<file path="config.mk">
export PLATFORM = asap7
export DESIGN_NAME = free_list_flat
export DESIGN_NICKNAME = d
export VERILOG_FILES = /design/src/rtl/free_list_pkg.sv /design/src/rtl/free_list_if.sv /design/src/rtl/free_list_fifo.sv /design/src/rtl/free_list.sv /design/src/flat_wrapper.sv
export SDC_FILE = /design/constraint.sdc
export NUM_CORES = 1
export LEC_CHECK = 0
export ABC_AREA = 0
export BUFFER_PORTS_ARGS = -buffer_cell BUFx2_ASAP7_75t_R
export CORE_MARGIN = 0.5
export CORE_UTILIZATION = 56
export CORNER = TC
export CTS_CLUSTER_DIAMETER = 40
export DETAILED_ROUTE_END_ITERATION = 16
export PLACE_DENSITY = 0.75
export SYNTH_ARGS = -nofsm -noshare
export SYNTH_HDL_FRONTEND = slang
export SYNTH_HIERARCHICAL = 1
export SYNTH_MINIMUM_KEEP_SIZE = 0
export SYNTH_SLANG_ARGS = --single-unit
export TNS_END_PERCENT = 100
</file>
<file path="constraint.sdc">
# times in ps, capacitances in fF
create_clock -name clk -period 640 [get_ports clk]
set_input_delay 32 -clock clk [delete_from_list [all_inputs] [get_ports clk]]
set_output_delay 32 -clock clk [all_outputs]
set_load 0.5 [all_outputs]
</file>
<file path="src/rtl/free_list_pkg.sv">
// Shared constants and types for the packet-memory free list.
package free_list_pkg;

  localparam int unsigned NUM_PORTS  = 4;
  localparam int unsigned ADDR_W     = 4;
  localparam int unsigned BLOCK_BITS = 512;
  localparam int unsigned NUM_BLOCKS = 2 ** ADDR_W;

  // Reference counter width for a switch with n ports: max(1, clog2(n)).
  function automatic int unsigned refcnt_width(input int unsigned n);
    int unsigned w;
    w = $clog2(n);
    return (w < 1) ? 1 : w;
  endfunction

  localparam int unsigned REFCNT_W = refcnt_width(NUM_PORTS);

  typedef enum logic {
    FL_INIT,
    FL_RUN
  } fl_state_t;

endpackage

</file>
<file path="src/rtl/free_list_if.sv">
// Allocation/free request bundle and status between the arbiter and the free list.
interface free_list_if #(
  parameter int unsigned ADDR_W = free_list_pkg::ADDR_W
) ();

  logic              alloc_req_i;
  logic              alloc_gnt_o;
  logic [ADDR_W-1:0] alloc_block_idx_o;
  logic              free_req_i;
  logic [ADDR_W-1:0] free_block_idx_i;
  logic              flood_i;
  logic              ready_o;
  logic              empty_o;
  logic [ADDR_W:0]   free_count_o;
  logic              err_o;

  modport slave (
    input  alloc_req_i, free_req_i, free_block_idx_i, flood_i,
    output alloc_gnt_o, alloc_block_idx_o, ready_o, empty_o, free_count_o, err_o
  );

  modport master (
    output alloc_req_i, free_req_i, free_block_idx_i, flood_i,
    input  alloc_gnt_o, alloc_block_idx_o, ready_o, empty_o, free_count_o, err_o
  );

endinterface

</file>
<file path="src/rtl/free_list_fifo.sv">
// Circular FIFO of block indices: one push and one pop per cycle, with occupancy count.
module fl_fifo #(
  parameter int unsigned ADDR_W = free_list_pkg::ADDR_W
) (
  input  logic              clk,
  input  logic              rst,
  input  logic              push_i,
  input  logic [ADDR_W-1:0] push_data_i,
  input  logic              pop_i,
  output logic [ADDR_W-1:0] rd_data_o,
  output logic [ADDR_W:0]   count_o
);

  localparam int unsigned DEPTH = 2 ** ADDR_W;

  logic [ADDR_W-1:0] mem_q [DEPTH];
  logic [ADDR_W-1:0] rd_ptr_q, rd_ptr_d;
  logic [ADDR_W-1:0] wr_ptr_q, wr_ptr_d;
  logic [ADDR_W:0]   count_q, count_d;

  always_comb begin
    rd_ptr_d = rd_ptr_q;
    wr_ptr_d = wr_ptr_q;
    count_d  = count_q;
    if (push_i) wr_ptr_d = wr_ptr_q + 1'b1;
    if (pop_i)  rd_ptr_d = rd_ptr_q + 1'b1;
    case ({push_i, pop_i})
      2'b10:   count_d = count_q + 1'b1;
      2'b01:   count_d = count_q - 1'b1;
      default: count_d = count_q;
    endcase
  end

  always_ff @(posedge clk or posedge rst) begin
    if (rst) begin
      rd_ptr_q <= '0;
      wr_ptr_q <= '0;
      count_q  <= '0;
    end else begin
      rd_ptr_q <= rd_ptr_d;
      wr_ptr_q <= wr_ptr_d;
      count_q  <= count_d;
    end
  end

  // Storage needs no reset: the INIT sweep rewrites every entry.
  always_ff @(posedge clk) begin
    if (push_i) mem_q[wr_ptr_q] <= push_data_i;
  end

  assign rd_data_o = mem_q[rd_ptr_q];
  assign count_o   = count_q;

endmodule

</file>
<file path="src/rtl/free_list.sv">
// Shared packet-memory free list: FIFO of free block indices plus per-block flood refcounts.
module free_list
  import free_list_pkg::*;
#(
  parameter int unsigned N      = NUM_PORTS,
  parameter int unsigned ADDR_W = free_list_pkg::ADDR_W
) (
  input  logic        clk,
  input  logic        rst,
  free_list_if.slave  fl
);

  localparam int unsigned NB   = 2 ** ADDR_W;
  localparam int unsigned RC_W = refcnt_width(N);
  localparam bit          SINGLE_READER = (N == 2);
  localparam logic [RC_W-1:0] FLOOD_INIT = RC_W'(N - 2);
  localparam logic [ADDR_W-1:0] LAST_IDX = ADDR_W'(NB - 1);
  localparam logic [ADDR_W:0]   FULL_CNT = (ADDR_W + 1)'(NB);

  fl_state_t         state_q, state_d;
  logic [ADDR_W-1:0] init_cnt_q, init_cnt_d;
  logic              gnt_q, gnt_d;
  logic [ADDR_W-1:0] idx_q, idx_d;
  logic              err_q, err_d;
  logic [RC_W-1:0]   refcnt_q [NB];
  logic [RC_W-1:0]   refcnt_d [NB];

  logic              fifo_push;
  logic [ADDR_W-1:0] fifo_push_data;
  logic              fifo_pop;
  logic [ADDR_W-1:0] fifo_rd_data;
  logic [ADDR_W:0]   fifo_count;
  logic              ret;
  logic [ADDR_W-1:0] b;

  fl_fifo #(.ADDR_W(ADDR_W)) u_fifo (
    .clk         (clk),
    .rst         (rst),
    .push_i      (fifo_push),
    .push_data_i (fifo_push_data),
    .pop_i       (fifo_pop),
    .rd_data_o   (fifo_rd_data),
    .count_o     (fifo_count)
  );

  always_comb begin
    state_d        = state_q;
    init_cnt_d     = init_cnt_q;
    gnt_d          = 1'b0;
    idx_d          = idx_q;
    err_d          = err_q;
    refcnt_d       = refcnt_q;
    fifo_push      = 1'b0;
    fifo_push_data = fl.free_block_idx_i;
    fifo_pop       = 1'b0;
    ret            = 1'b0;
    b              = fl.free_block_idx_i;

    case (state_q)
      FL_INIT: begin
        fifo_push           = 1'b1;
        fifo_push_data      = init_cnt_q;
        refcnt_d[init_cnt_q] = '0;
        init_cnt_d          = init_cnt_q + 1'b1;
        if (init_cnt_q == LAST_IDX) state_d = FL_RUN;
        if (fl.alloc_req_i) err_d = 1'b1;
      end

      FL_RUN: begin
        if (fl.alloc_req_i && (fifo_count != '0)) begin
          fifo_pop = 1'b1;
          gnt_d    = 1'b1;
          idx_d    = fifo_rd_data;
        end

        if (fl.free_req_i) begin
          if (!fl.flood_i) begin
            ret = 1'b1;
          end else if (refcnt_q[b] == '0) begin
            // First release of a flooded block arms the count for the remaining readers.
            if (SINGLE_READER) ret = 1'b1;
            else               refcnt_d[b] = FLOOD_INIT;
          end else begin
            refcnt_d[b] = refcnt_q[b] - 1'b1;
            if (refcnt_q[b] == RC_W'(1)) ret = 1'b1;
          end
        end

        if (ret) begin
          if (fifo_count == FULL_CNT) err_d = 1'b1;
          else                        fifo_push = 1'b1;
        end
      end

      default: state_d = FL_INIT;
    endcase
  end

  always_ff @(posedge clk or posedge rst) begin
    if (rst) begin
      state_q    <= FL_INIT;
      init_cnt_q <= '0;
      gnt_q      <= 1'b0;
      idx_q      <= '0;
      err_q      <= 1'b0;
      for (int unsigned i = 0; i < NB; i++) refcnt_q[i] <= '0;
    end else begin
      state_q    <= state_d;
      init_cnt_q <= init_cnt_d;
      gnt_q      <= gnt_d;
      idx_q      <= idx_d;
      err_q      <= err_d;
      refcnt_q   <= refcnt_d;
    end
  end

  assign fl.alloc_gnt_o       = gnt_q;
  assign fl.alloc_block_idx_o = idx_q;
  assign fl.ready_o           = (state_q == FL_RUN);
  assign fl.free_count_o      = fifo_count;
  assign fl.empty_o           = (fifo_count == '0);
  assign fl.err_o             = err_q;

endmodule

</file>
<file path="src/flat_wrapper.sv">
// flat-port wrapper written by rule: the top's interface ports become plain ports
module free_list_flat import free_list_pkg::*;
#(
  parameter int unsigned N      = NUM_PORTS,
  parameter int unsigned ADDR_W = free_list_pkg::ADDR_W
)
  (clk, rst, fl_alloc_req_i, fl_free_req_i, fl_free_block_idx_i, fl_flood_i, fl_alloc_gnt_o, fl_alloc_block_idx_o, fl_ready_o, fl_empty_o, fl_free_count_o, fl_err_o);
  free_list_if #(.ADDR_W(ADDR_W)) fl_i ();
  input  logic clk;
  input  logic rst;
  input wire logic [$bits(fl_i.alloc_req_i)-1:0] fl_alloc_req_i;
  input wire logic [$bits(fl_i.free_req_i)-1:0] fl_free_req_i;
  input wire logic [$bits(fl_i.free_block_idx_i)-1:0] fl_free_block_idx_i;
  input wire logic [$bits(fl_i.flood_i)-1:0] fl_flood_i;
  output wire logic [$bits(fl_i.alloc_gnt_o)-1:0] fl_alloc_gnt_o;
  output wire logic [$bits(fl_i.alloc_block_idx_o)-1:0] fl_alloc_block_idx_o;
  output wire logic [$bits(fl_i.ready_o)-1:0] fl_ready_o;
  output wire logic [$bits(fl_i.empty_o)-1:0] fl_empty_o;
  output wire logic [$bits(fl_i.free_count_o)-1:0] fl_free_count_o;
  output wire logic [$bits(fl_i.err_o)-1:0] fl_err_o;
  assign fl_i.alloc_req_i = fl_alloc_req_i;
  assign fl_i.free_req_i = fl_free_req_i;
  assign fl_i.free_block_idx_i = fl_free_block_idx_i;
  assign fl_i.flood_i = fl_flood_i;
  assign fl_alloc_gnt_o = fl_i.alloc_gnt_o;
  assign fl_alloc_block_idx_o = fl_i.alloc_block_idx_o;
  assign fl_ready_o = fl_i.ready_o;
  assign fl_empty_o = fl_i.empty_o;
  assign fl_free_count_o = fl_i.free_count_o;
  assign fl_err_o = fl_i.err_o;
  free_list #(.N(N), .ADDR_W(ADDR_W)) u_core (.clk(clk), .rst(rst), .fl(fl_i));
endmodule
</file>
<file path="asap7_excerpts/config.mk">
# Some lines of asap7/config.mk
# The design's config.mk overrides what is set with ?=.
export DONT_USE_CELLS          = *x1p*_ASAP7* *xp*_ASAP7*
export DONT_USE_CELLS          += SDF* ICG*
export IO_PLACER_H             ?= M4
export IO_PLACER_V             ?= M5
export MIN_ROUTING_LAYER       ?= M2
export MIN_CLK_ROUTING_LAYER   ?= M4
export MAX_ROUTING_LAYER       ?= M7
</file>
<file path="asap7_excerpts/tech.lef">
# Some lines of asap7/lef/asap7_tech_1x_201209.lef
LAYER M1
  TYPE ROUTING ;
  DIRECTION VERTICAL ;
  PITCH 0.036 ;
  WIDTH 0.018 ;
END M1
LAYER M2
  TYPE ROUTING ;
  DIRECTION HORIZONTAL ;
  WIDTH 0.018 ;
  PITCH 0.045 0.036 ;
END M2
LAYER M3
  TYPE ROUTING ;
  DIRECTION VERTICAL ;
  PITCH 0.036 ;
  WIDTH 0.018 ;
END M3
LAYER M4
  TYPE ROUTING ;
  DIRECTION HORIZONTAL ;
  PITCH 0.048 ;
  WIDTH 0.024 ;
END M4
LAYER M5
  TYPE ROUTING ;
  DIRECTION VERTICAL ;
  PITCH 0.048 ;
  WIDTH 0.024 ;
END M5
LAYER M6
  TYPE ROUTING ;
  DIRECTION HORIZONTAL ;
  PITCH 0.064 ;
  WIDTH 0.032 ;
END M6
LAYER M7
  TYPE ROUTING ;
  DIRECTION VERTICAL ;
  PITCH 0.064 ;
  WIDTH 0.032 ;
  TYPE ROUTING ;
  DIRECTION VERTICAL ;
END M7
# Some lines of asap7/lef/asap7sc7p5t_28_R_1x_220121a.lef
SITE asap7sc7p5t
  CLASS CORE ;
  SIZE 0.054 BY 0.270 ;
END asap7sc7p5t
</file>
<file path="asap7_excerpts/setRC.tcl">
# Some lines of asap7/setRC.tcl
# kohm/um and fF/um, for estimates until the routed wires are extracted.
set_layer_rc -layer M2 -resistance 4.62311E-02 -capacitance 1.84542E-01
set_layer_rc -layer M3 -resistance 3.63251E-02 -capacitance 1.53955E-01
set_layer_rc -layer M4 -resistance 2.03083E-02 -capacitance 1.89434E-01
set_layer_rc -layer M5 -resistance 1.93005E-02 -capacitance 1.71593E-01
set_layer_rc -layer M6 -resistance 1.18619E-02 -capacitance 1.76146E-01
set_layer_rc -layer M7 -resistance 1.25311E-02 -capacitance 1.47030E-01
set_wire_rc -signal -resistance 3.23151E-02 -capacitance 1.73323E-01
set_wire_rc -clock -resistance 5.13971E-02 -capacitance 1.44549E-01
</file>
<file path="asap7_excerpts/cells.lib">
/* An excerpt, not the whole library; the values are those that the flow read. Cells: for some kinds
   of gate, the type with the most instances after synthesis (run 1). It also covers part of the
   worst setup path after layout (run 1). Delay tables are given for some arcs of that path, cut to
   the rows and columns near its slews and loads. Of an arc's conditions, only those that set its
   delay on the path are kept. The other tables are samples, cut to their first index points. Units
   and nominal conditions, the same in each file, are given once. Other cells, attributes and tables
   are omitted. */
/* asap7/lib/NLDM/asap7sc7p5t_AO_RVT_TT_nldm_211120.lib.gz */
library (asap7sc7p5t_AO_RVT_TT_nldm_211120) {
  delay_model : table_lookup;
  capacitive_load_unit (1,ff);
  leakage_power_unit : "1pW";
  time_unit : "1ps";
  voltage_unit : "1V";
  nom_temperature : 25;
  nom_voltage : 0.7;
  operating_conditions (PVT_0P7V_25C) {
    process : 1;
    temperature : 25;
    voltage : 0.7;
  }
  lu_table_template (delay_template_7x7_x1) {
    variable_1 : input_net_transition;
    variable_2 : total_output_net_capacitance;
  }
  cell (AO32x1_ASAP7_75t_R) {
    area : 0.11664;
    pin (Y) {
      direction : output;
      function : "(A1 * A2 * A3) + (B1 * B2)";
      max_capacitance : 46.08;
      timing () {
        related_pin : "B2";
        timing_sense : positive_unate;
        timing_type : combinational;
        when : "(A1 * A2 * !A3 * B1)";
        cell_fall (delay_template_7x7_x1) {
          index_1 ("5, 10");
          index_2 ("0.72, 1.44");
          values ( \
            "28.6414, 32.1138", \
            "30.1156, 33.5554" \
          );
        }
      }
    }
    pin (A1) {
      direction : input;
      capacitance : 0.502399;
    }
    pin (A2) {
      direction : input;
      capacitance : 0.416872;
    }
    pin (A3) {
      direction : input;
      capacitance : 0.465327;
    }
    pin (B1) {
      direction : input;
      capacitance : 0.443051;
    }
    pin (B2) {
      direction : input;
      capacitance : 0.401133;
    }
  }
}
/* asap7/lib/NLDM/asap7sc7p5t_INVBUF_RVT_TT_nldm_220122.lib.gz */
library (asap7sc7p5t_INVBUF_RVT_TT_nldm_211120) {
  cell (INVx1_ASAP7_75t_R) {
    area : 0.04374;
    leakage_power () {
      value : 51.1588;
    }
    pin (Y) {
      direction : output;
      function : "!A";
      max_capacitance : 46.08;
    }
    pin (A) {
      direction : input;
      capacitance : 0.619928;
    }
  }
}
/* asap7/lib/NLDM/asap7sc7p5t_SEQ_RVT_TT_nldm_220123.lib */
library (asap7sc7p5t_SEQ_RVT_TT_nldm_220123) {
  power_lut_template (passive_power_template_7x1) {
    variable_1 : input_transition_time;
  }
  cell (DFFHQNx1_ASAP7_75t_R) {
    area : 0.2916;
    leakage_power () {
      value : 229.737;
    }
    pin (QN) {
      direction : output;
      function : "IQN";
      max_capacitance : 46.08;
    }
    pin (CLK) {
      direction : input;
      capacitance : 0.474736;
      internal_power () {
        when : "(!D * !QN)";
        fall_power (passive_power_template_7x1) {
          index_1 ("5, 10");
          values ( \
            "0.573837, 0.570405" \
          );
        }
      }
    }
    pin (D) {
      direction : input;
      capacitance : 0.558822;
    }
    ff (IQN,IQNN) {
      clocked_on : "CLK";
      next_state : "!D";
    }
  }
}
/* asap7/lib/NLDM/asap7sc7p5t_SIMPLE_RVT_TT_nldm_211120.lib.gz */
library (asap7sc7p5t_SIMPLE_RVT_TT_nldm_211120) {
  lu_table_template (delay_template_7x7_x1) {
    variable_1 : input_net_transition;
    variable_2 : total_output_net_capacitance;
  }
  power_lut_template (power_template_7x7_x1) {
    variable_1 : input_transition_time;
    variable_2 : total_output_net_capacitance;
  }
  cell (FAx1_ASAP7_75t_R) {
    area : 0.20412;
    pin (CON) {
      direction : output;
      function : "(!A * !B) + (!A * !CI) + (!B * !CI)";
      max_capacitance : 46.08;
      timing () {
        related_pin : "CI";
        timing_sense : negative_unate;
        timing_type : combinational;
        when : "(!A * B)";
        cell_rise (delay_template_7x7_x1) {
          index_1 ("10, 20");
          index_2 ("1.44, 2.88");
          values ( \
            "25.8776, 37.3081", \
            "28.9828, 40.3977" \
          );
        }
      }
    }
    pin (SN) {
      direction : output;
      function : "(A * B * !CI) + (A * !B * CI) + (!A * B * CI) + (!A * !B * !CI)";
      max_capacitance : 46.08;
    }
    pin (A) {
      direction : input;
      capacitance : 1.82696;
    }
    pin (B) {
      direction : input;
      capacitance : 1.99671;
    }
    pin (CI) {
      direction : input;
      capacitance : 1.49446;
    }
  }
  cell (NAND2x1_ASAP7_75t_R) {
    area : 0.08748;
    leakage_power () {
      value : 91.2355;
    }
    pin (Y) {
      direction : output;
      function : "(!A) + (!B)";
      max_capacitance : 46.08;
      timing () {
        related_pin : "A";
        timing_sense : negative_unate;
        timing_type : combinational;
        cell_fall (delay_template_7x7_x1) {
          index_1 ("20, 40");
          index_2 ("0.72, 1.44");
          values ( \
            "10.6367, 13.1409", \
            "13.2224, 16.3091" \
          );
        }
      }
      internal_power () {
        related_pin : "B";
        rise_power (power_template_7x7_x1) {
          index_1 ("5, 10");
          index_2 ("0.72, 1.44, 2.88");
          values ( \
            "0.193895, 0.201608, 0.207855", \
            "0.186267, 0.19231, 0.1993" \
          );
        }
      }
    }
    pin (A) {
      direction : input;
      capacitance : 0.990183;
    }
    pin (B) {
      direction : input;
      capacitance : 0.990331;
    }
  }
  cell (OR3x1_ASAP7_75t_R) {
    area : 0.08748;
    pin (Y) {
      direction : output;
      function : "(A) + (B) + (C)";
      max_capacitance : 46.08;
      timing () {
        related_pin : "B";
        timing_sense : positive_unate;
        timing_type : combinational;
        cell_fall (delay_template_7x7_x1) {
          index_1 ("5, 10, 20");
          index_2 ("2.88, 5.76");
          values ( \
            "36.947, 47.2419", \
            "38.094, 48.3869", \
            "40.4876, 50.7821" \
          );
        }
      }
    }
    pin (A) {
      direction : input;
      capacitance : 0.591509;
    }
    pin (B) {
      direction : input;
      capacitance : 0.553062;
    }
    pin (C) {
      direction : input;
      capacitance : 0.553348;
    }
  }
}
</file>
# ---- After elaboration in Yosys (flattened, before gate mapping)
# Memory sizes are Yosys's and may differ from the RTL's. A register that Yosys moved wholly into a read port is not among the register bits.
# Index checks and enable logic that the tools add are counted.
dict set report word_totals {
  n_memories 1
  mem_bits_rw 64
  register_bits 52
  inputBits 9
  word_cells 94
  output_inout_bits 13
}
dict set report op_classes {
  reduce_logical 10
  mux 32
  order_cmp 4
  eq_ne 10
  add_sub_neg 6
  bitwise 8
}
# memory words word_bits read_ports rd_clocked_by_memory_dff write_ports line
set memory_table {}
lappend memory_table {u_core.u_fifo.mem_q 16 4 1 1 1 free_list_fifo.sv:16} ;# logic [ADDR_W-1:0] mem_q [DEPTH];
# op count
set op_table {}
lappend op_table {{two-way mux 32 bit} 3}
lappend op_table {{case mux 32 bit (2 select lines)} 1}
lappend op_table {{AND 32 bit} 1}
lappend op_table {{bitwise mux 32 bit} 1}
lappend op_table {{NOT 32 bit} 1}
lappend op_table {{AND 16 bit} 1}
lappend op_table {{demux 2 bit (select 4 bit)} 2}
lappend op_table {{two-way mux 1 bit} 16}
lappend op_table {{NOT 16 bit} 1}
lappend op_table {{bitwise OR 16 bit} 1}
lappend op_table {{adder 4 x 1 -> 4 bit (second input constant)} 3}
lappend op_table {{>= comparator 5 bit (second input constant)} 2}
lappend op_table {{less-than comparator 5 x 1 -> 1 bit (second input constant)} 2}
lappend op_table {{inequality test 2 bit (second input constant)} 5}
lappend op_table {{NOT 4 -> 5 bit} 2}
lappend op_table {{case mux 5 bit (2 select lines)} 1}
lappend op_table {{binary-select mux 2 bit (select 4 bit)} 1}
lappend op_table {{two-way mux 2 bit} 4}
lappend op_table {{adder 5 x 1 -> 5 bit (second input constant)} 1}
lappend op_table {{equality test 5 bit (second input constant)} 1}
lappend op_table {{logical NOT 5 bit} 1}
lappend op_table {{nonzero test 5 bit} 1}
lappend op_table {{subtractor 5 x 1 -> 5 bit (second input constant)} 1}
lappend op_table {{equality test 2 x 1 -> 1 bit (second input constant)} 2}
lappend op_table {{other kinds (11)} 15}

# ---- Longest topological paths before layout
# Gate-level depths: netlist (run 1).
dict set report logic_depth {
  depth_word 14
  ltp_mapped 17
  ltp_nobuf 14
}

# ---- Modules after synthesis
# Netlist (run 1), hierarchy kept.
# module instances cells_per_inst seq_area_each_um2 area_each_um2
set by_module_without_submodules {}
lappend by_module_without_submodules {fl_fifo 1 416 23.590 56.133}
lappend by_module_without_submodules {free_list 1 412 16.300 51.190}

# ---- Least setup slack after synthesis (run 1)
# Ideal clock, no wire load.
dict set report synth_path {
  kind {reg2reg}
  startpoint {register u_core/refcnt_q[9] (netlist bit)}
  endpoint {register u_core.u_fifo.count_q[4], in the netlist u_core/u_fifo/count_o[4]}
  path_stages_with_launch 17
  t_arrival_ps 450.9
  path_buffers 2
  slack_ps 170.3
  required_ps 621.1
  period_less_slack_ps 469.7
  setup_time_ps 18.9
  path_cell_list {DFFASRHQNx1 > NAND2x1 > OA211x2 > OR3x1 > NAND3x1 > OA211x2 > OA21x2 > OA21x2 > BUFx12f > INVx5 > BUFx12f > AND2x2 > FAx1 > OR3x1 > INVx1 > AO32x1 > XNOR2x2}
}
dict set report synth_between {
  elab_chain_len 13
  word_cells_on_any_way 16
  classes_between {3 x eq/ne; 11 x mux; 2 x reduce/logical}
}
# item line
set synth_lines {}
lappend synth_lines {{start: declaration} free_list.sv:25} ;# logic [RC_W-1:0] refcnt_q [NB];
lappend synth_lines {{start signal: assignment} free_list.sv:113} ;# refcnt_q <= refcnt_d;
lappend synth_lines {{binary-select mux 2 bit (select 4 bit) *} {free_list.sv:79, free_list.sv:85}}
lappend synth_lines {{two-way mux 2 bit (implied by the code) * (2 in a row)} {free_list.sv:79, free_list.sv:85}}
lappend synth_lines {{equality test 2 x 1 -> 1 bit} free_list.sv:85} ;# if (refcnt_q[b] == RC_W'(1)) ret = 1'b1;
lappend synth_lines {{two-way mux 1 bit} free_list.sv:85}
lappend synth_lines {{two-way mux 1 bit *} free_list.sv:79} ;# end else if (refcnt_q[b] == '0) begin
lappend synth_lines {{two-way mux 1 bit *} free_list.sv:77} ;# if (!fl.flood_i) begin
lappend synth_lines {{two-way mux 1 bit *} free_list.sv:76} ;# if (fl.free_req_i) begin
lappend synth_lines {{two-way mux 1 bit *} free_list.sv:59} ;# case (state_q)
lappend synth_lines {{two-way mux 1 bit *} free_list.sv:89} ;# if (ret) begin
lappend synth_lines {{case mux 1 bit (2 select lines) *} free_list.sv:59}
lappend synth_lines {{via u_core.fifo_push} free_list.sv:28} ;# logic fifo_push;
lappend synth_lines {{equality test 2 x 1 -> 1 bit / equality test 2 bit (equally long branches)} free_list_fifo.sv:27} ;# case ({push_i, pop_i})
lappend synth_lines {{case mux 5 bit (2 select lines) / nonzero test 2 bit (equally long branches)} n/a}
lappend synth_lines {{end signal: assignment} free_list_fifo.sv:42} ;# count_q <= count_d;
lappend synth_lines {{end: declaration} free_list_fifo.sv:19} ;# logic [ADDR_W:0] count_q, count_d;
# The timed path passes the listed nets; every way through them passes the cells marked *. The select of a mux whose other input is x is not followed.
# A chain may end at the register's enable or synchronous reset.

# ---- Final worst setup path (run 1)
dict set report layout_path {
  startpoint {register u_core/refcnt_q[1] (netlist bit)}
  endpoint {register u_core.u_fifo.count_q[4], in the netlist u_core/u_fifo/count_o[4]}
}
# Same word-level chain as after synthesis.

# ---- Use of the excerpt's cells after synthesis (run 1)
# cell count total_area_um2
set synth_cells_by_type {}
lappend synth_cells_by_type {NAND2x1 121 10.585}
lappend synth_cells_by_type {INVx1 101 4.418}
lappend synth_cells_by_type {DFFHQNx1 64 18.662}
lappend synth_cells_by_type {AO32x1 24 2.799}
lappend synth_cells_by_type {OR3x1 20 1.750}
lappend synth_cells_by_type {FAx1 1 0.204}
lappend synth_cells_by_type {{other types (39)} 497 68.905}
lappend synth_cells_by_type {total 828 107.323}

# ---- Cell delays on the worst setup path of the routed design (run 1)
# Extracted parasitics: loads include the wires, and delays are computed at the effective capacitance, not at the whole load.
dict set report layout_path_start {
  kind {reg2reg}
  launch_clock_arrival_ps 84.6
}
# cell pins edges wire_delay_in_ps in_slew_ps fanout load_fF cell_delay_ps
set layout_arcs {}
lappend layout_arcs {DFFASRHQNx1 CLK->QN rise->rise 0.0 16.4 2 2.76 68.0}
lappend layout_arcs {NAND2x1 A->Y rise->fall 0.3 38.6 1 0.49 12.1}
lappend layout_arcs {OA211x2 C->Y fall->fall 0.0 27.3 1 0.64 42.6}
lappend layout_arcs {OR3x1 B->Y fall->fall 0.0 15.2 4 3.94 42.9}
lappend layout_arcs {NAND3x1 B->Y fall->rise 0.5 35.4 5 2.99 32.6}
lappend layout_arcs {OA211x2 B->Y rise->rise 0.2 43.1 3 2.58 38.9}
lappend layout_arcs {OA21x2 A2->Y rise->rise 0.2 20.0 2 2.61 27.8}
lappend layout_arcs {OA21x2 A2->Y rise->rise 0.8 17.8 10 12.21 47.0}
lappend layout_arcs {INVx5 A->Y rise->fall 1.5 62.2 12 7.97 21.0}
lappend layout_arcs {AND2x2 A->Y fall->fall 0.5 26.3 2 2.33 29.4}
lappend layout_arcs {FAx1 CI->CON fall->rise 0.2 15.1 4 2.66 37.1}
lappend layout_arcs {OR3x1 C->Y rise->rise 0.1 66.3 1 0.68 27.4}
lappend layout_arcs {INVx1 A->Y rise->fall 0.0 11.1 1 0.46 7.1}
lappend layout_arcs {AO32x1 B2->Y fall->fall 0.0 6.4 1 0.89 29.8}
lappend layout_arcs {XNOR2x2 B->Y fall->rise 0.1 13.1 1 0.66 28.9}
dict set report layout_capture {
  t_arrival_ps 581.8
  required_ps 704.8
  slack_ps 123.0
}

==> results of run 1 <==
==> cell families (layout without fill, tap and decap cells) <==
group           count (synthesis)  in the layout  synth area share [%]
buf+inv                       160            165                  9.46
flops                         120            120                  37.2
compound gates                223            223                  24.0
xor+xnor                       14             14                  2.09
fa+ha+maj                       1              1                 0.190
other cells                     2             56                0.0815
simple gates                  308            308                  27.0
==> power breakdown <==
group	total (mW)	internal, mW	switching, mW
Sequential	0.420	0.336	0.0844
Clock	0.252	0.143	0.109
Combinational	0.401	0.227	0.174
==> flip-flops by register name (all words and copies together), names as in the netlist <==
register                     count
u_core/fl.alloc_block_idx_o      4
u_core/fl.ready_o                1
u_core/init_cnt_q                4
u_core/u_fifo/count_o            5
u_core/fl.alloc_gnt_o            1
u_core/refcnt_q                 32
u_core/u_fifo/mem_q             64
u_core/fl.err_o                  1
u_core/u_fifo/rd_ptr_q           4
u_core/u_fifo/wr_ptr_q           4
==> per-stage QoR <==
stage          power [mW]  util, %  std cells  setup WS, ps
6_report             1.07     60.7        989           123
5_1_grt              1.10     60.7        989           109
4_1_cts              1.07     60.7        989           130
3_5_place_dp        0.821     57.5        952          80.6
3_3_place_gp        0.814     57.5        952          93.8
2_1_floorplan       0.787        -        882           170
==> layer usage <==
| layer | global-route usage [%] | routed length, um | vias up |
|---|---|---|---|
| M1 | - | - | 2912 |
| M2 | 32.0 | 863 | 4402 |
| M3 | 23.4 | 1080 | 655 |
| M4 | 2.89 | 288 | 33 |
| M5 | 1.87 | 23 | 0 |
| M6 | 0 | 0 | 0 |
| M7 | 0 | 0 | - |
==> worst register-to-register path: cells and delay by family, from the launching register on <==
kind                       cells  stage delay (ps)
xor gates and xnor gates       1               29
and+or+nand+nor                5              146
AOI/OAI and AO/OA              5              187
buffers and inverters          2               30
DFF                            1               68
adders and majority gates      1               37
==> path summary, 6_finish.rpt <==
kind	end	slack, ps
setup / recovery	u_core/u_fifo/count_o[4]	123
hold / removal	u_core/fl.alloc_block_idx_o[2]	7
setup reg to reg	u_core/u_fifo/count_o[4]	123
hold reg to reg	u_core/refcnt_q[9]	61
max in group asynchronous	u_core/refcnt_q[23]	587
min in group clk	u_core/refcnt_q[8]	14
==> final cells by class <==
| cell class | count | area (sq um) |
|---|---|---|
| Fill cell | 937 | 74.5 |
| Sequential cell | 120 | 39.9 |
| Inverter | 102 | 4.52 |
| Tap cell | 102 | 2.97 |
| Tie cell | 56 | 2.45 |
| Timing Repair Buffer | 31 | 2.33 |
| Multi-Input combinational cell | 546 | 57.2 |
| Clock inverter | 13 | 1.74 |
| Clock buffer | 19 | 4.01 |
==> placed cells by master, fill, tap and decap left out, types with 9 or more instances in the layout <==
cell | netlist | routed
OR2x2 | 17 | 17
OR3x1 | 20 | 20
INVx1 | 101 | 101
AO32x1 | 24 | 24
BUFx2 | 34 | 26
AND3x1 | 27 | 27
AO221x1 | 16 | 16
OR4x1 | 13 | 13
AO21x1 | 29 | 29
NAND2x1 | 121 | 121
TIEHIx1 | 2 | 56
DFFHQNx1 | 64 | 64
NOR2x1 | 37 | 37
DFFASRHQNx1 | 56 | 56
AND2x2 | 39 | 39
XNOR2x2 | 12 | 12
AOI21x1 | 9 | 9
OA211x2 | 54 | 54
BUFx10 | 0 | 17
OA21x2 | 58 | 58
==> qor.yml, run 1 <==
cts_buffers: 17
area_growth_pct: 7.25
path_class: "reg2reg"
wl_mm: 2.26
whs_ps: 6.58
grt_max_degree: 52
clock-sinks: 120
io_buffer_count: 21
cp_max_fo: 12
route.detailed.drc: 0
num-nets-final: 884
core_sq_um: 190
end_kind: "flip-flop"
cp.depth: 14
max_slew_margin_pct: 47.0
leakagePower_nw: 88.1
finClkSkew_ps: 6.21
postCtsSetupBuffers: 0
slowest_delay_ps: 68
tns_ps: 0
rsz0062_at_grt: "no"
ctsResizeCount: 0
dpl_cell_area_sq_um: 109
start_util_pct: 56.6
route.vias.total: 8002
hold_viol_final: 0
ff2ff_path_depth: 14
yosys.area.top_type: "DFFASRHQNx1"
vias_per_cell: 8.09
clk_pin_slew_worst_paths_ps: 16
synth-seq-cells: 120
hp-class: "in2async"
cts_root_buf: "BUFx4"
drv_slew: 0
tightest_slew_ps: 170
gp_congestion: 0.542
rows: 51
synth_top_area_share_pct: 19.8
ctsHoldBuffers: 5
peakVddDrop_mv: 3.07
path_cells: "NAND2x1, OA211x2, OR3x1, NAND3x1, OA211x2, OA21x2, OA21x2, INVx5, AND2x2, FAx1, OR3x1, INVx1, AO32x1, XNOR2x2"
yosysMostFrequentCell: "NAND2x1"
wl_per_cell_um: 2.28
ant_nets: 0
cellPowerDensity_mw_per_mm2: 9330
ys_warn_count: 34
syn_inst: 828
setup_violations: 0
slowest_stage: "DFFASRHQNx1"
grt_pass1_wl_mm: 3.51
synthesis.area_sq_um: 107
async_flop_share_pct: 46.7
tritoncts: "done"
timing.rr.start: "u_core/refcnt_q[1]"
insertion_delay_ps: 85
synth.avg_cell_area_sq_um: 0.130
startpoint_type: "flip-flop"
min_period_ps: 517
fmax_ghz: 1.93
crit_buf_inv: 2
crit_start: "u_core/refcnt_q[1]"
clk_path_buf_depth: 2
overflow: 0
finalCritPeriodShare_pct: 80.8
die_w_um: 14.8
die-area_sq_um: 220
drt-initial-drc-count: 242
cts_htree_levels: 4
io_pins: 22
synth.yosys.seq_area_share_pct: 37.2
maxCapViolCount: 0
dpl.hpwl_mm: 1.53
synth_common_cells: "NAND2x1 (121), INVx1 (101), DFFHQNx1 (64)"
crit_required_ps: 705
die_h_um: 14.8
num_antenna_cells: 0
grt_pass1_vias: 6918
synth_cell_types: 45
stdcell_area_sq_um: 115
worstPathArrival_ps: 582
ys.flop_type: "DFFHQNx1"
drt_first_pass_iters: 4
outcome: "finished, final reports clean"
synth.top_cells.by_area: "DFFASRHQNx1 (20%), DFFHQNx1 (17%), NAND2x1 (9.9%), OA211x2 (5.9%), OA21x2 (5.5%)"
track_usage_pct: 12.3
drive_above_1_share_pct: 31.7
critical-path-top-delay-family: "compound AO/OA/AOI/OAI gates"
Power figures use the tool's default switching activity.
==> run 2: changes to the inputs <==
- PLACE_DENSITY: 0.75 -> 0.78
- clock period: 640 -> 420 ps (I/O delays scaled with it)
==> run 2 against run 1 <==
  * The flow now finishes with violations (setup timing)
  * Wire length shrank 0.89%
  * Clock skew grew 4.5 ps
  * Sequential share of layout area fell by 1.8 points
  * Core utilization rose by 3.4 points
  * Power rose by 61%
  * Sequential power grew 49%
  * Final area rose by 5.5%
  * Clock power increased by 77%
  * Worst setup slack worse by 140 ps
  * Critical endpoint unchanged
==> qor.yml, run 2 (synthesis gave the netlist of run 1 again) <==
outcome: "finished, violations left"
violations: "setup timing"
top_usage_layer: "M2"
hp-class: "in2reg"
route.detailed.drc: 0
grt_pass1_vias: 6887
power.total_mw: 1.73
layout_common_cells: "NAND2x1 (117), INVx1 (100), DFFHQNx1 (64)"
worstPathArrival_ps: 501
area_growth_pct: 13.2
startpoint_type: "flip-flop"
dpl_cell_area_sq_um: 113
num_antenna_cells: 0
path_cells: "NAND2x1, OA211x2, OR3x1, NAND3x1, OA211x2, OA21x2, OA21x2, INVx5, AND2x4, FAx1, OR3x1, INVx1, AO32x1, XNOR2x2"
overflow: 0
path_class: "reg2reg"
insertion_delay_ps: 88
num-nets-final: 936
end_kind: "flip-flop"
track_usage_pct: 12.3
die_w_um: 14.8
finalCritPeriodShare_pct: 104
io_pins: 22
stdcell_area_sq_um: 121
setup_violations: 57
start_util_pct: 56.6
route.vias.total: 8084
ant_nets: 0
drt-initial-drc-count: 291
min_period_ps: 439
grt_max_degree: 67
critical-path-top-delay-family: "compound AO/OA/AOI/OAI gates"
crit_required_ps: 482
largest_reg_flops: 64
leakagePower_nw: 99.6
core_sq_um: 190
rows: 51
cellPowerDensity_mw_per_mm2: 14200
mostFrequentLayoutCell: "NAND2x1"
die-area_sq_um: 220
fin_ws_ps: -18.8
peakVddDrop_mv: 5.13
vias_per_cell: 7.77
fmax_ghz: 2.28
wl_mm: 2.24
largest_register: "u_core/u_fifo/mem_q"
io_buffer_count: 21
finClkSkew_ps: 10.7
cts_root_buf: "BUFx4"
clk_path_buf_depth: 2
slowest_stage: "DFFASRHQNx1"
cts_htree_levels: 4
clock-sinks: 120
clk_pin_slew_worst_paths_ps: 14
use_m2_pct: 32.0
rsz0062_at_grt: "yes"
dpl.hpwl_mm: 1.49
crit_buf_inv: 2
maxCapViolCount: 0
fin_util_pct: 64.1
m4_usage_pct: 2.74
die_h_um: 14.8
cp_max_fo: 4
wl_per_cell_um: 2.15
tritoncts: "done"
cts_buffers: 17
drive_above_1_share_pct: 37.0
drv_slew: 0
drt_first_pass_iters: 4
gp_congestion: 0.582
hold_viol_final: 0
m3_usage_pct: 23.0
tightest_slew_ps: 212
slowest_delay_ps: 66
max_slew_margin_pct: 33.8
grt_pass1_wl_mm: 3.52
run 2: area by class of cell:
type | count | area [sq um]
clock buffers | 27 | 5.82
clock inverters | 5 | 0.452
fillers | 957 | 68.1
inverters | 102 | 4.53
multi-input cells | 546 | 57.7
flip-flops and latches | 120 | 39.9
well taps | 102 | 2.97
tie cells | 56 | 2.45
repair buffers | 83 | 7.68
run 2: timing repair:
| action | 4_1_cts | 5_1_grt |
|---|---|---|
| resized for setup | 4 | 16 |
| setup buffers | 3 | 4 |
| hold buffers | 8 | 2 |
| pin swaps | 14 | 10 |
| hold endpoints to repair | 59 | 3 |
| endpoints found under the setup margin | 30 | 68 |
run 2: per-layer routing:
layer / vias to the layer above / wire length (um)
M1: 3016 / -
M2: 4404 / 847
M3: 622 / 1070
M4: 42 / 285
M5: 0 / 32
M6: 0 / 0
M7: - / 0
run 2: worst paths after layout:
path	startpoint	end	slack, ps	depth (start not counted)
min reg2reg	u_core/refcnt_q[1]	u_core/refcnt_q[1]	60	1
min	fl_free_req_i	u_core/fl.err_o	5	4
max	u_core/refcnt_q[17]	u_core/u_fifo/count_o[4]	-19	14
max reg2reg	u_core/refcnt_q[17]	u_core/u_fifo/count_o[4]	-19	14
max in group asynchronous	rst	u_core/refcnt_q[2]	350	4
min in group asynchronous	rst	u_core/fl.alloc_block_idx_o[1]	17	4
run 2: tightest hold or removal path: cells and delay by family:
kind | cells | cell delay [ps]
AO/OA/AOI/OAI | 2 | 41
buffers and inverters | 2 | 38
run 2: through the flow:
stage | instances | TNS, ps | setup WS (ps) | hold WS, ps
after floorplan | 882 | -168 | -45.7 | 26.6
after global placement | 992 | -248 | -18.4 | 51.9
after detailed placement | 992 | -460 | -19.9 | 53.2
after CTS | 1035 | -13.3 | -9.37 | 0.770
after global routing | 1041 | -859 | -27.3 | 0.638
final | 1041 | -497 | -18.8 | 5.50
run 2: where the power goes:
part	leakage [nW]	switching, mW	internal (mW)
Combinational	66.7	0.285	0.372
Clock	9.29	0.151	0.295
Sequential	23.6	0.113	0.512
Total	99.6	0.549	1.18
==> run 3: changes to the inputs <==
- CORE_UTILIZATION: 56 -> 50
- CTS_BUF_LIST: not set -> BUFx2_ASAP7_75t_R
- PLACE_DENSITY: 0.78 -> 0.71
==> run 3 against run 2 <==
  * The run still ends with setup timing unresolved
  * Critical endpoint unchanged
  * Non-clock buffer count up 5
  * Critical path depth unchanged
  * Clock skew down 2.2 ps
  * First-iteration DRC count down 19%
  * Highest routed layer unchanged
==> qor.yml, run 3 (synthesis gave the netlist of run 1 again) <==
fmax_ghz: 2.30
drv_slew: 0
layout_common_cells: "NAND2x1 (120), INVx1 (100), DFFHQNx1 (64)"
drt-initial-drc-count: 236
clk_path_buf_depth: 2
startpoint_type: "flip-flop"
gp_congestion: 0.579
crit_required_ps: 487
route.vias.total: 7947
fin_util_pct: 55.4
max_slew_margin_pct: 37.2
finClkSkew_ps: 8.45
largest_reg_flops: 64
grt_max_degree: 67
grt_pass1_wl_mm: 3.50
n_fill_cell: 1134
rsz0062_at_grt: "yes"
largest_register: "u_core/u_fifo/mem_q"
path_class: "reg2reg"
cts_htree_levels: 4
end_kind: "flip-flop"
insertion_delay_ps: 86
mostFrequentLayoutCell: "NAND2x1"
io_buffer_count: 21
drt_first_pass_iters: 4
clk_pin_slew_worst_paths_ps: 42
die_w_um: 15.7
tightest_slew_ps: 201
cp_max_fo: 4
final-seq-area_sq_um: 39.9
min_period_ps: 435
tritoncts: "done"
cts_buffers: 17
io_pins: 22
wl_per_cell_um: 2.14
clock-sinks: 120
leakagePower_nw: 92.5
violations: "setup timing"
maxCapViolCount: 0
hp-class: "in2reg"
power.total_mw: 1.47
route.detailed.drc: 0
overflow: 0
cts_root_buf: "BUFx2"
num_antenna_cells: 0
ant_nets: 0
area_growth_pct: 9.77
track_usage_pct: 11.2
setup_violations: 15
start_util_pct: 50.5
outcome: "finished, violations left"
die_h_um: 15.7
grt_pass1_vias: 6877
worstPathArrival_ps: 502
drive_above_1_share_pct: 37.0
hold_viol_final: 0
vias_per_cell: 7.55
multi_input_area_sq_um: 57.4
dpl.hpwl_mm: 1.52
rows: 54
cellPowerDensity_mw_per_mm2: 12500
core_sq_um: 213
wl_mm: 2.25
die-area_sq_um: 245
peakVddDrop_mv: 4.39
fin_ws_ps: -14.9
num-nets-final: 941
finalCritPeriodShare_pct: 104
[run 3: cell types whose count changed in the layout (fill, tap and decap cells not counted), moves of 4 or more]
cell,delta
BUFx3,+7
BUFx24,-4
BUFx2,+17
BUFx10,-17
INVx2,+4
[run 3: critical path, stage by stage, from the launching register on]
cell and delay [ps]:
DFFASRHQNx1 73, NAND2x1 12, OA211x2 35, OR3x1 35, NAND3x1 23, OA211x2 31
OA21x2 23, OA21x2 28, INVx5 8, AND2x4 20, FAx1 34, OR3x1 25
INVx1 7, AO32x1 31, XNOR2x2 29
[run 3: layout make-up]
| cell class | count | share of cell area (%) |
|---|---|---|
| multi-input cells | 546 | 48.8 |
| inverters | 102 | 3.85 |
| tie cells | 56 | 2.08 |
| clock inverters | 15 | 1.27 |
| clock buffers | 17 | 1.05 |
| flip-flops and latches | 120 | 33.9 |
| well taps | 108 | 2.67 |
| repair buffers | 88 | 6.45 |
[run 3: final timing paths]
check,startpoint,to,slack (ps),depth (start not counted)
worst max-delay path,u_core/refcnt_q[27],u_core/u_fifo/count_o[4],-15,14
worst min-delay path,fl_free_block_idx_i[0],u_core/refcnt_q[9],6,5
worst max register to register,u_core/refcnt_q[27],u_core/u_fifo/count_o[4],-15,14
worst min register to register,u_core/u_fifo/mem_q[6][0],u_core/u_fifo/mem_q[6][0],63,2
max in group asynchronous,rst,u_core/refcnt_q[30],340,5
min in group asynchronous,rst,u_core/u_fifo/wr_ptr_q[0],12,6
[run 3: metal layers]
| layer | up-vias | wire [um] | GRT usage, % |
|---|---|---|---|
| M7 | - | 0 | 0 |
| M6 | 0 | 0 | 0 |
| M5 | 0 | 45 | 2.86 |
| M4 | 49 | 225 | 2.16 |
| M3 | 519 | 1050 | 20.8 |
| M2 | 4353 | 934 | 29.4 |
| M1 | 3026 | - | - |
[run 3: report_power, final]
part           total [mW]  switching (mW)  internal (mW)
logic               0.649           0.281          0.368
clock network       0.207           0.149         0.0579
registers           0.618           0.112          0.506
total                1.47           0.542          0.932
[run 3: repair_timing]
item                       in CTS  in global routing
setup buffers                   6                  1
gates resized for setup         4                  9
cloned                          0                  0
hold buffers                   12                  0
setup endpoints to repair      49                 56
pin swaps                      21                  4
hold endpoints to repair       67                  0
[run 3: stage by stage]
stage / TNS (ps) / area [sq um] / setup slack [ps] / hold WS [ps] / cells
after global routing: -374 / 118 / -25.8 / 0.948 / 1052
after global placement: -274 / 113 / -12.7 / 53.1 / 1001
after detailed placement: -416 / 113 / -17.7 / 52.7 / 1001
after CTS: -26.2 / 118 / -12.9 / 0.835 / 1051
final: -59.5 / 118 / -14.9 / 6.43 / 1052
after floorplan: -168 / 110 / -45.7 / 26.6 / 882
